**config.mk**
```make
export PLATFORM = ihp-sg13g2
export DESIGN_NAME = cp0_reg
export DESIGN_NICKNAME = d
export VERILOG_FILES = /design/src/rtl/cp0_reg.sv
export SDC_FILE = /design/constraint.sdc
export NUM_CORES = 1
export LEC_CHECK = 0
export BUFFER_PORTS_ARGS = -buffer_cell sg13g2_buf_2
export CAP_MARGIN = 10
export CORE_UTILIZATION = 40
export DETAILED_ROUTE_END_ITERATION = 10
export PLACE_DENSITY = 0.75
export RECOVER_POWER = 100
export SLEW_MARGIN = 10
export SYNTH_ARGS = -nofsm -noshare
export SYNTH_HDL_FRONTEND = slang
export SYNTH_SLANG_ARGS = --single-unit
```
**constraint.sdc**
```tcl
create_clock -name clk -period 1.7 [get_ports clk]
set_clock_uncertainty 0.1 [all_clocks]
set_input_delay 0.255 -clock clk [delete_from_list [all_inputs] [get_ports clk]]
set_output_delay 0.255 -clock clk [all_outputs]
set_load 0.01 [all_outputs]
```
**src/rtl/cp0_reg.sv**
```systemverilog
// rtl/cp0_reg.sv - MIPS32 coprocessor-0 register file
//
// Purpose: holds the CP0 registers of the 5-stage core.
//   - Write-back stage write port.
//   - Combinational read port for the execute stage.
//   - Count/Compare timer, which is only present when CP0_TIMER_EN is defined.
//   - Hardware interrupt sampling.
//   - Exception state (EPC, Cause, Status.EXL) driven by the mem-stage resolver.
//
// Optional feature macro: CP0_TIMER_EN
//   Defined:   Count (reg 9), Compare (reg 11) and timer_int_o are implemented.
//   Undefined: count_o and compare_o read as 0, writes to regs 9/11 are
//              ignored, and timer_int_o is tied to 0.
//
// Ports:
//   clk, reset_n             clock and asynchronous active-low reset
//   we_i, waddr_i, data_i    CP0 write port (wb stage)
//   raddr_i, data_o          CP0 read port (ex stage), combinational
//   int_i                    external hardware interrupt lines, go to Cause[15:10]
//   excepttype_i             exception code from the mem stage (0 = none)
//   cur_inst_addr_i          PC of the excepting instruction
//   in_delayslot_i           the excepting instruction sits in a delay slot
//   count_o .. prid_o        direct views of the CP0 registers
//   timer_int_o              sticky timer interrupt level
module cp0_reg #(
  parameter logic [31:0] PRID_VALUE   = 32'h00480102,
  parameter logic [31:0] CONFIG_VALUE = 32'h00008000,
  parameter logic [31:0] STATUS_RST   = 32'h10000000
) (
  input  logic        clk,
  input  logic        reset_n,
  input  logic        we_i,
  input  logic [4:0]  waddr_i,
  input  logic [31:0] data_i,
  input  logic [4:0]  raddr_i,
  input  logic [5:0]  int_i,
  input  logic [31:0] excepttype_i,
  input  logic [31:0] cur_inst_addr_i,
  input  logic        in_delayslot_i,
  output logic [31:0] data_o,
  output logic [31:0] count_o,
  output logic [31:0] compare_o,
  output logic [31:0] status_o,
  output logic [31:0] cause_o,
  output logic [31:0] epc_o,
  output logic [31:0] config_o,
  output logic [31:0] prid_o,
  output logic        timer_int_o
);

  logic [31:0] status_q, cause_q, epc_q;
  logic        exc_valid;
  logic [4:0]  exc_code;
  logic        eret;

  // Map the resolver's exception type onto a Cause.ExcCode value.
  always_comb begin
    exc_valid = 1'b1;
    exc_code  = 5'd0;
    case (excepttype_i)
      32'h0000_0001: exc_code = 5'd0;
      32'h0000_0008: exc_code = 5'd8;
      32'h0000_000a: exc_code = 5'd10;
      32'h0000_000c: exc_code = 5'd12;
      32'h0000_000d: exc_code = 5'd13;
      default:       exc_valid = 1'b0;
    endcase
  end

  assign eret = (excepttype_i == 32'h0000_000e);

  // Exception handling is placed after the write decode, so that a same-cycle
  // exception overrides a software write to the same field.
  always_ff @(posedge clk or negedge reset_n) begin
    if (!reset_n) begin
      status_q <= STATUS_RST;
      cause_q  <= 32'd0;
      epc_q    <= 32'd0;
    end else begin
      cause_q[15:10] <= int_i;
      if (we_i) begin
        case (waddr_i)
          5'd12: status_q <= data_i;
          5'd13: begin
            cause_q[9:8]   <= data_i[9:8];
            cause_q[23:22] <= data_i[23:22];
          end
          5'd14: epc_q <= data_i;
          default: ;
        endcase
      end
      if (exc_valid) begin
        // A nested exception (EXL already set) keeps the original EPC and BD.
        if (!status_q[1]) begin
          epc_q       <= in_delayslot_i ? cur_inst_addr_i - 32'd4 : cur_inst_addr_i;
          cause_q[31] <= in_delayslot_i;
          status_q[1] <= 1'b1;
        end
        cause_q[6:2] <= exc_code;
      end else if (eret) begin
        status_q[1] <= 1'b0;
      end
    end
  end

`ifdef CP0_TIMER_EN
  logic [31:0] count_q, compare_q;
  logic        timer_q;

  // A Compare of 0 never raises the timer interrupt.
  // A Compare write clears the interrupt, and that clear wins over a
  // match in the same cycle.
  always_ff @(posedge clk or negedge reset_n) begin
    if (!reset_n) begin
      count_q   <= 32'd0;
      compare_q <= 32'd0;
      timer_q   <= 1'b0;
    end else begin
      if (we_i && waddr_i == 5'd9) count_q <= data_i;
      else                         count_q <= count_q + 32'd1;
      if (compare_q != 32'd0 && count_q == compare_q) timer_q <= 1'b1;
      if (we_i && waddr_i == 5'd11) begin
        compare_q <= data_i;
        timer_q   <= 1'b0;
      end
    end
  end

  assign count_o     = count_q;
  assign compare_o   = compare_q;
  assign timer_int_o = timer_q;
`else
  assign count_o     = 32'd0;
  assign compare_o   = 32'd0;
  assign timer_int_o = 1'b0;
`endif

  assign status_o = status_q;
  assign cause_o  = cause_q;
  assign epc_o    = epc_q;
  assign config_o = CONFIG_VALUE;
  assign prid_o   = PRID_VALUE;

  // The read path has no write bypass; the ex stage forwards pending writes.
  always_comb begin
    data_o = 32'd0;
    case (raddr_i)
      5'd9:    data_o = count_o;
      5'd11:   data_o = compare_o;
      5'd12:   data_o = status_q;
      5'd13:   data_o = cause_q;
      5'd14:   data_o = epc_q;
      5'd15:   data_o = PRID_VALUE;
      5'd16:   data_o = CONFIG_VALUE;
      default: data_o = 32'd0;
    endcase
  end

endmodule
```
==> impl_metrics.tcl, run 1 <==
set metrics [dict create \
    grt_pass1_wl_um 39300 \
    wire_per_inst_um 32.1 \
    crit_arrival_ns 1.19 \
    peakVddDrop_uv 6360 \
    maxCapViolCount 0 \
    gp_congestion 0.623 \
    syn_inst 583 \
    synth_flop_cell "dfrbpq_1" \
    vias 4516 \
    dieArea_sq_um 36100 \
    vias_per_cell 5.26 \
    maxSlewHeadroom 0.886 \
    synth.distinct_cells 34 \
    finalSetupTns_ns 0 \
    clock_sinks 79 \
    ant_nets 0 \
    power_leakage_nw 756 \
    finalWirelength_um 27500 \
    clock.fmax_ghz 0.646 \
    diodes 0 \
    metal3_usage 0.160 \
    slew_viol_final 0 \
    setup_viol 0 \
    numCtsBuffers 17 \
    start_kind "primary input" \
    cp-end-kind "output port" \
    critical_path_class "in -> out" \
    cts_root_buf "buf_8" \
    first_global_vias 4955 \
    synth_warnings 1 \
    postLayoutCoreUtil 0.528 \
    tritoncts "built" \
    design.portCount 373 \
    tightest_slew_ns 0.285 \
    cts.clk_slew.worst_paths_ns 0.03 \
    nNetsFinal 976 \
    cp_cell_sequence "buf_1, nor2_1, and2_1, buf_1, a22oi_1, inv_1, buf_1" \
    die_x_um 190 \
    use_metal4 0.00358 \
    antenna_found_initial 0 \
    syn_area_sq_um 9620 \
    status "finished with violations" \
    grt_busiest_layer "Metal2" \
    power.density_nw_per_um2 491 \
    drcViolationCount 0 \
    rsz0062_at_grt "false" \
    core_sq_um 23400 \
    fanout_violations 1 \
    die_h_um 190 \
    period_share 0.910 \
    clock_path_buffers 2 \
    grt_max_degree 17 \
    grt-ovfl-total 0 \
    post-route-min-period_ns 1.55 \
    postSynthAreaPerCell_sq_um 16.5 \
    row_count 40 \
    finalPower_w 0.00606 \
    use_metal2 0.240 \
    hold_violations 0 \
    critPathSlowestCell "and2_1" \
    critical_path_required_ns 1.34 \
    initial_core_util 0.412 \
    critPathMaxFanout 8 \
    clock_latency_ns 0.29 \
    drive_gt1_frac 0.186 \
    ys_seq_area_frac 0.402 \
    cts_setup_buffers 0 \
    hpwl_um 23500 \
    ys_seq_elements 79 \
    grtUsageTotal 0.0988 \
    crit_path_frequent_cell "buf_1" \
    drt-initial-drc-count 247 \
    dr.pass1.iters 4 \
    htreeDepth 4 \
    slowest_delay_ns 0.21 \
    hp-class "in -> reg" \
    area_growth_syn_to_layout_pct 28.2 \
    place.port_buffers 226 \
    num_tap_cells 0 \
    violations "max-fanout violations" \
]
[final cells by class]
class	instances	area, sq um
Tie cell	146	1060
Clock buffer	17	749
Timing Repair Buffer	288	2380
Fill cell	1365	11000
Sequential cell	79	3870
Clock inverter	1	5.44
Inverter	25	136
Multi-Input combinational cell	303	4120
[synth_stat cells, types with 7 or more instances]
| cell | n | share of area |
|---|---|---|
| nand2b_1 | 9 | 0.0085 |
| inv_1 | 25 | 0.014 |
| a21oi_1 | 10 | 0.0094 |
| nor4_1 | 17 | 0.019 |
| a22oi_1 | 29 | 0.033 |
| o21ai_1 | 12 | 0.011 |
| buf_4 | 7 | 0.011 |
| nor3_1 | 12 | 0.011 |
| nand2_1 | 10 | 0.0075 |
| nor4_2 | 9 | 0.020 |
| nor2_1 | 23 | 0.017 |
| xor2_1 | 22 | 0.033 |
| mux2_1 | 99 | 0.19 |
| mux2_2 | 13 | 0.027 |
| buf_1 | 160 | 0.12 |
| dfrbpq_1 | 79 | 0.40 |
[cells in the final DEF (no fill, tap or decap), types with 5 or more instances in the layout]
| master | instances |
|---|---|
| buf_1 | 162 |
| tielo | 141 |
| buf_2 | 118 |
| mux2_1 | 99 |
| dfrbpq_1 | 79 |
| a22oi_1 | 29 |
| inv_1 | 26 |
| nor2_1 | 23 |
| xor2_1 | 22 |
| nor4_1 | 18 |
| buf_16 | 16 |
| mux2_2 | 13 |
| o21ai_1 | 12 |
| nor3_1 | 12 |
| nand2_1 | 10 |
| a21oi_1 | 10 |
| nand2b_1 | 9 |
| nor4_2 | 8 |
| dlygate4sd3_1 | 7 |
| or2_1 | 5 |
| nand3_1 | 5 |
| tiehi | 5 |
[routing by layer]
| metal | wire (um) | up-vias |
|---|---|---|
| Metal2 | 14300 | 2078 |
| Metal3 | 12500 | 101 |
| Metal5 | 7 | - |
| Metal4 | 751 | 2 |
| Metal1 | - | 2335 |
[per-stage QoR]
step / hold WS, ns / setup WS, ns / area, sq um / std cells
after floorplan: 0.181 / 0.272 / 10700 / 727
after global placement: 0.201 / 0.132 / 11700 / 834
after detailed placement: 0.198 / 0.116 / 11700 / 834
after CTS: 0.0369 / 0.142 / 12600 / 859
after global routing: 0.00882 / 0.0250 / 12300 / 859
final: 0.0512 / 0.153 / 12300 / 859
[repair_timing]
| item | 4_1_cts | 5_1_grt |
|---|---|---|
| hold buffers | 7 | 0 |
| hold endpoints to repair | 7 | 0 |
| resized for setup | 0 | 0 |
[flip-flops by register name (all words and copies together), names as in the netlist]
name / flops
epc_o: 32
status_o: 32
cause_o: 15
[power by group]
group | switching [W] | internal, W | total, W
registers | 0.000165 | 0.00292 | 0.00309
logic | 0.000481 | 0.000467 | 0.000948
clock network | 0.000614 | 0.00141 | 0.00202
total | 0.00126 | 0.00480 | 0.00606
[worst max-delay path, delay by kind of cell]
| family | cells | cell delay [ns] |
|---|---|---|
| buf+inv | 4 | 0.47 |
| compound gates | 1 | 0.11 |
| simple gates | 2 | 0.36 |
[cell families after synthesis]
kind of cell | synth area share
AO/OA/AOI/OAI | 0.0593
XOR/XNOR | 0.0392
buffers and inverters | 0.166
flip-flops | 0.402
multiplexers | 0.214
other | 0.00151
AND/OR/NAND/NOR | 0.118
[path summary, 6_finish.rpt]
check                      cells after the start          from  slack (ns)      endpoint
max                                            7    raddr_i[0]        0.15    data_o[26]
min                                            2    data_i[20]        0.05  status_o[20]
max reg2reg                                    4   status_o[1]        0.42     epc_o[27]
min reg2reg                                    2  status_o[28]        0.21  status_o[28]
max in group asynchronous                      3       reset_n        0.87     epc_o[25]
min in group asynchronous                      2       reset_n        0.29     epc_o[14]
No activity file was read; power rests on OpenSTA's default activity.
==> inputs of run 2 (changes only) <==
--- a/config.mk
+++ b/config.mk
@@ -7,10 +7,10 @@
 export LEC_CHECK = 0
 export BUFFER_PORTS_ARGS = -buffer_cell sg13g2_buf_2
 export CAP_MARGIN = 10
+export CORE_MARGIN = 30
 export CORE_UTILIZATION = 40
 export DETAILED_ROUTE_END_ITERATION = 10
 export PLACE_DENSITY = 0.75
-export RECOVER_POWER = 100
 export SLEW_MARGIN = 10
 export SYNTH_ARGS = -nofsm -noshare
 export SYNTH_HDL_FRONTEND = slang
==> run 2 against run 1 <==
Net effect: the flow still finishes with violations (max-fanout violations); wire length up 18%; register-to-register slack better by 0.19 ns; flip-flop and latch count unchanged; die area up 28%; non-clock buffer count up 1; sequential power about the same; largest cell class unchanged; via count down 1.6%; final area up 2.7%.
==> impl_metrics.tcl, run 2 (synthesis gave the netlist of run 1 again) <==
set metrics [dict create \
    use_metal4 0.00344 \
    cts.clk_slew.worst_paths_ns 0.03 \
    setup_viol 0 \
    post-route-min-period_ns 1.54 \
    peakVddDrop_uv 6430 \
    tightest_slew_ns 0.377 \
    area_growth_syn_to_layout_pct 31.7 \
    power.density_nw_per_um2 488 \
    place.port_buffers 226 \
    cp-end-kind "output port" \
    layout_commonest_cell "buf_2" \
    clock_sinks 79 \
    dr.pass1.iters 6 \
    nNetsFinal 977 \
    grt-ovfl-total 0 \
    period_share 0.907 \
    hold_depth 2 \
    hp-class "in -> reg" \
    die_x_um 215 \
    hpwl_um 28500 \
    design.portCount 373 \
    min-delay-start "cur_inst_addr_i[0]" \
    slew_viol_final 0 \
    crit_buf_inv 4 \
    vias_per_cell 5.17 \
    metal3_usage 0.146 \
    gp_congestion 0.618 \
    cts_setup_buffers 0 \
    maxSlewHeadroom 0.849 \
    cts_root_buf "buf_8" \
    fanout_violations 1 \
    diodes 0 \
    rsz0062_at_grt "false" \
    timing.rr.start "status_o[1]" \
    worstReg2RegEnd "epc_o[28]" \
    wire_per_inst_um 37.9 \
    dieArea_sq_um 46300 \
    clock.fmax_ghz 0.649 \
    critPathMaxFanout 6 \
    critical_path_required_ns 1.34 \
    hold_violations 0 \
    core_sq_um 23400 \
    finalPower_w 0.00618 \
    final_cell_mix "buf_2 (234), tielo (141), mux2_1 (99)" \
    finalSetupTns_ns 0 \
    use_metal2 0.211 \
    die_h_um 215 \
    post-place-ws_ns 0.0681 \
    tritoncts "built" \
    critPathSlowestCell "nor3_2" \
    clock_latency_ns 0.29 \
    first_global_vias 4767 \
    drcViolationCount 0 \
    reg2reg_depth 3 \
    status "finished with violations" \
    drt-initial-drc-count 223 \
    initial_core_util 0.412 \
    row_count 40 \
    cts_resized 0 \
    cp_cell_sequence "buf_2, nand2_1, or2_1, nor3_2, buf_1, a22oi_1, inv_1, buf_2" \
    drive_gt1_frac 0.334 \
    critical_path_class "in -> out" \
    violations "max-fanout violations" \
    grt_max_degree 17 \
    regToRegSetupSlack_ns 0.61 \
    numCtsBuffers 17 \
    grtUsageTotal 0.0883 \
    clock_path_buffers 2 \
    grt_busiest_layer "Metal2" \
    crit_path_frequent_cell "buf_2" \
    power_leakage_nw 757 \
    vias 4445 \
    crit_arrival_ns 1.19 \
    min_to "epc_o[0]" \
    slowest_delay_ns 0.31 \
    timing.hold.ws_ns 0.0598 \
    fin_ws_ns 0.158 \
    num_tap_cells 0 \
    finalWirelength_um 32600 \
    ctsHoldBuffers 7 \
    cpLargestDelayFamily "simple AND/OR/NAND/NOR gates" \
    ant_nets 0 \
    grt_pass1_wl_um 42500 \
    htreeDepth 4 \
    antenna_found_initial 0 \
    maxCapViolCount 0 \
    start_kind "primary input" \
]
run 2: layout make-up:
cell class / instances / area [sq um]
clock buffer: 17 / 749
clock inverter: 1 / 5.44
fill: 1300 / 10700
inverter: 25 / 136
multi-input combinational: 303 / 4140
sequential: 79 / 3870
tie: 146 / 1060
timing repair buffer: 289 / 2710
run 2: how the worst max path moves through the flow:
stage	startpoint	end	slack (ns)	cells past startpoint
final	raddr_i[3]	data_o[18]	0.16	8
after global routing	raddr_i[3]	data_o[27]	0.05	8
after CTS	raddr_i[3]	data_o[26]	0.13	8
after detailed placement	cur_inst_addr_i[7]	epc_o[16]	0.07	8
after global placement	cur_inst_addr_i[7]	epc_o[16]	0.1	8
after floorplan	excepttype_i[6]	cause_o[31]	0.27	8
run 2: per-layer routing:
metal,wire [um],vias up
Metal5,0,-
Metal4,660,0
Metal3,14500,67
Metal2,17400,2038
Metal1,-,2340
run 2: power by group:
group          switching [W]  internal (W)
Clock               0.000617       0.00141
Sequential          0.000177       0.00292
Combinational       0.000518      0.000537
Total                0.00131       0.00487
run 2: through the flow:
stage | cells | util | cell area [sq um]
finish | 860 | 0.542 | 12700
floorplan | 727 | - | 10700
CTS | 860 | 0.542 | 12700
global route | 860 | 0.542 | 12700
global placement | 835 | 0.505 | 11800
detailed placement | 835 | 0.505 | 11800
==> inputs of run 3 (changes only) <==
--- a/config.mk
+++ b/config.mk
@@ -7,10 +7,12 @@
 export LEC_CHECK = 0
 export BUFFER_PORTS_ARGS = -buffer_cell sg13g2_buf_2
 export CAP_MARGIN = 10
+export CELL_PAD_IN_SITES_DETAIL_PLACEMENT = 0
+export CELL_PAD_IN_SITES_GLOBAL_PLACEMENT = 2
 export CORE_MARGIN = 30
-export CORE_UTILIZATION = 40
+export CORE_UTILIZATION = 27
 export DETAILED_ROUTE_END_ITERATION = 10
-export PLACE_DENSITY = 0.75
+export PLACE_DENSITY = 0.85
 export SLEW_MARGIN = 10
 export SYNTH_ARGS = -nofsm -noshare
 export SYNTH_HDL_FRONTEND = slang
==> run 3 against run 2 <==
Net effect: the flow still finishes with violations (max-fanout violations); final area up 0.72%; largest power group unchanged; sequential power about the same; total power up 0.29%; global-route usage down 1.7 points.
==> impl_metrics.tcl, run 3 (synthesis gave the netlist of run 1 again) <==
set metrics [dict create \
    place.port_buffers 226 \
    dr.pass1.iters 4 \
    tritoncts "built" \
    row_count 49 \
    hp-class "in -> reg" \
    critical_path_required_ns 1.34 \
    violations "max-fanout violations" \
    period_share 0.900 \
    clock.fmax_ghz 0.653 \
    clock_path_buffers 2 \
    fanout_violations 1 \
    antenna_found_initial 0 \
    wire_per_inst_um 39.9 \
    clock_latency_ns 0.30 \
    nNetsFinal 984 \
    vias 4471 \
    die_x_um 249 \
    clock_sinks 79 \
    maxSlewHeadroom 0.897 \
    critPathMaxFanout 8 \
    ant_nets 0 \
    crit_path_frequent_cell "buf_2" \
    postLayoutCoreUtil 0.366 \
    power_leakage_nw 1450 \
    dieArea_sq_um 61900 \
    htreeDepth 4 \
    route.metal4.wl_um 192 \
    crit_arrival_ns 1.18 \
    hpwl_um 30800 \
    drive_gt1_frac 0.338 \
    diodes 0 \
    grt-ovfl-total 0 \
    core_sq_um 34900 \
    num_tap_cells 0 \
    grtUsageTotal 0.0714 \
    post-place-ws_ns 0.0737 \
    finalSetupTns_ns 0 \
    crit_buf_inv 5 \
    cp_cell_sequence "buf_2, buf_2, nor2_1, buf_8, buf_1, a22oi_1, nor2_1, buf_2" \
    slew_viol_final 0 \
    rsz0062_at_grt "false" \
    drcViolationCount 0 \
    hold_violations 0 \
    setup_viol 0 \
    post-route-min-period_ns 1.53 \
    maxUsedRoutingLayer "Metal4" \
    status "finished with violations" \
    fin_ws_ns 0.170 \
    peakVddDrop_uv 4790 \
    wl_metal3_um 14600 \
    stdcell_count 867 \
    die_h_um 249 \
    start_kind "primary input" \
    cp-end-kind "output port" \
    critical_path_class "in -> out" \
    cts_root_buf "buf_8" \
    finalWirelength_um 34600 \
    area_growth_syn_to_layout_pct 32.6 \
    maxCapViolCount 0 \
    critPathSlowestCell "buf_2" \
    initial_core_util 0.276 \
    regToRegSetupSlack_ns 0.66 \
    numCtsBuffers 17 \
    cts.clk_slew.worst_paths_ns 0.03 \
    vias_per_cell 5.16 \
    grt_max_degree 17 \
    cpLargestDelayFamily "buffers and inverters" \
    routedLengthmetal2_um 19800 \
    drt-initial-drc-count 183 \
    layout_commonest_cell "buf_2" \
    first_global_vias 4985 \
    slowest_delay_ns 0.13 \
    gp_congestion 0.598 \
    design.portCount 373 \
    grt_pass1_wl_um 46200 \
    final_cell_mix "buf_2 (238), tielo (141), mux2_1 (99)" \
    power.density_nw_per_um2 486 \
    tightest_slew_ns 0.257 \
    dp.cells 840 \
]
==> run 3: worst paths after layout <==
path,startpoint,to,depth (start not counted)
setup / recovery,raddr_i[1],data_o[31],8
hold / removal,cur_inst_addr_i[1],epc_o[1],2
setup reg to reg,status_o[1],epc_o[29],4
hold reg to reg,status_o[28],status_o[28],2
max in group asynchronous,reset_n,epc_o[26],3
min in group asynchronous,reset_n,epc_o[16],1
==> run 3: worst reg2reg max path, stage delays in order, from the launching register on <==
cell,delay (ns)
dfrbpq_1,0.23
or3_1,0.14
buf_8,0.09
buf_1,0.16
mux2_1,0.19
==> run 3: repair_timing <==
action                     in CTS  in global routing
hold buffers                    7                  0
setup endpoints to repair       0                  8
setup buffers                   0                  2
hold endpoints to repair        7                  0
gates resized for setup         0                  0
==> run 3: power by group <==
| part | internal [W] | switching (W) |
|---|---|---|
| clock | 0.00141 | 0.000621 |
| sequential | 0.00292 | 0.000170 |
| combinational | 0.000540 | 0.000533 |
| total | 0.00487 | 0.00132 |
==> run 3: layer usage <==
layer | global-route usage | up-vias
Metal4 | 0 | 0
Metal3 | 0.109 | 24
Metal1 | - | 2358
Metal5 | 0 | -
Metal2 | 0.184 | 2089
==> run 3: cell type report <==
type | count | area [sq um]
clock inverter | 1 | 5.44
clock buffer | 17 | 749
sequential | 79 | 3870
inverter | 25 | 136
multi-input combinational | 303 | 4140
timing repair buffer | 296 | 2800
tie | 146 | 1060
fill | 2265 | 22100
==> run 3: through the flow <==
step / cell area [sq um] / hold WS, ns / power [W]
2_1_floorplan: 10700 / 0.181 / 0.00363
3_3_place_gp: 11900 / 0.196 / 0.00416
3_5_place_dp: 11900 / 0.200 / 0.00416
4_1_cts: 12700 / 0.0375 / 0.00622
5_1_grt: 12800 / 0.0151 / 0.00644
6_report: 12800 / 0.0539 / 0.00620
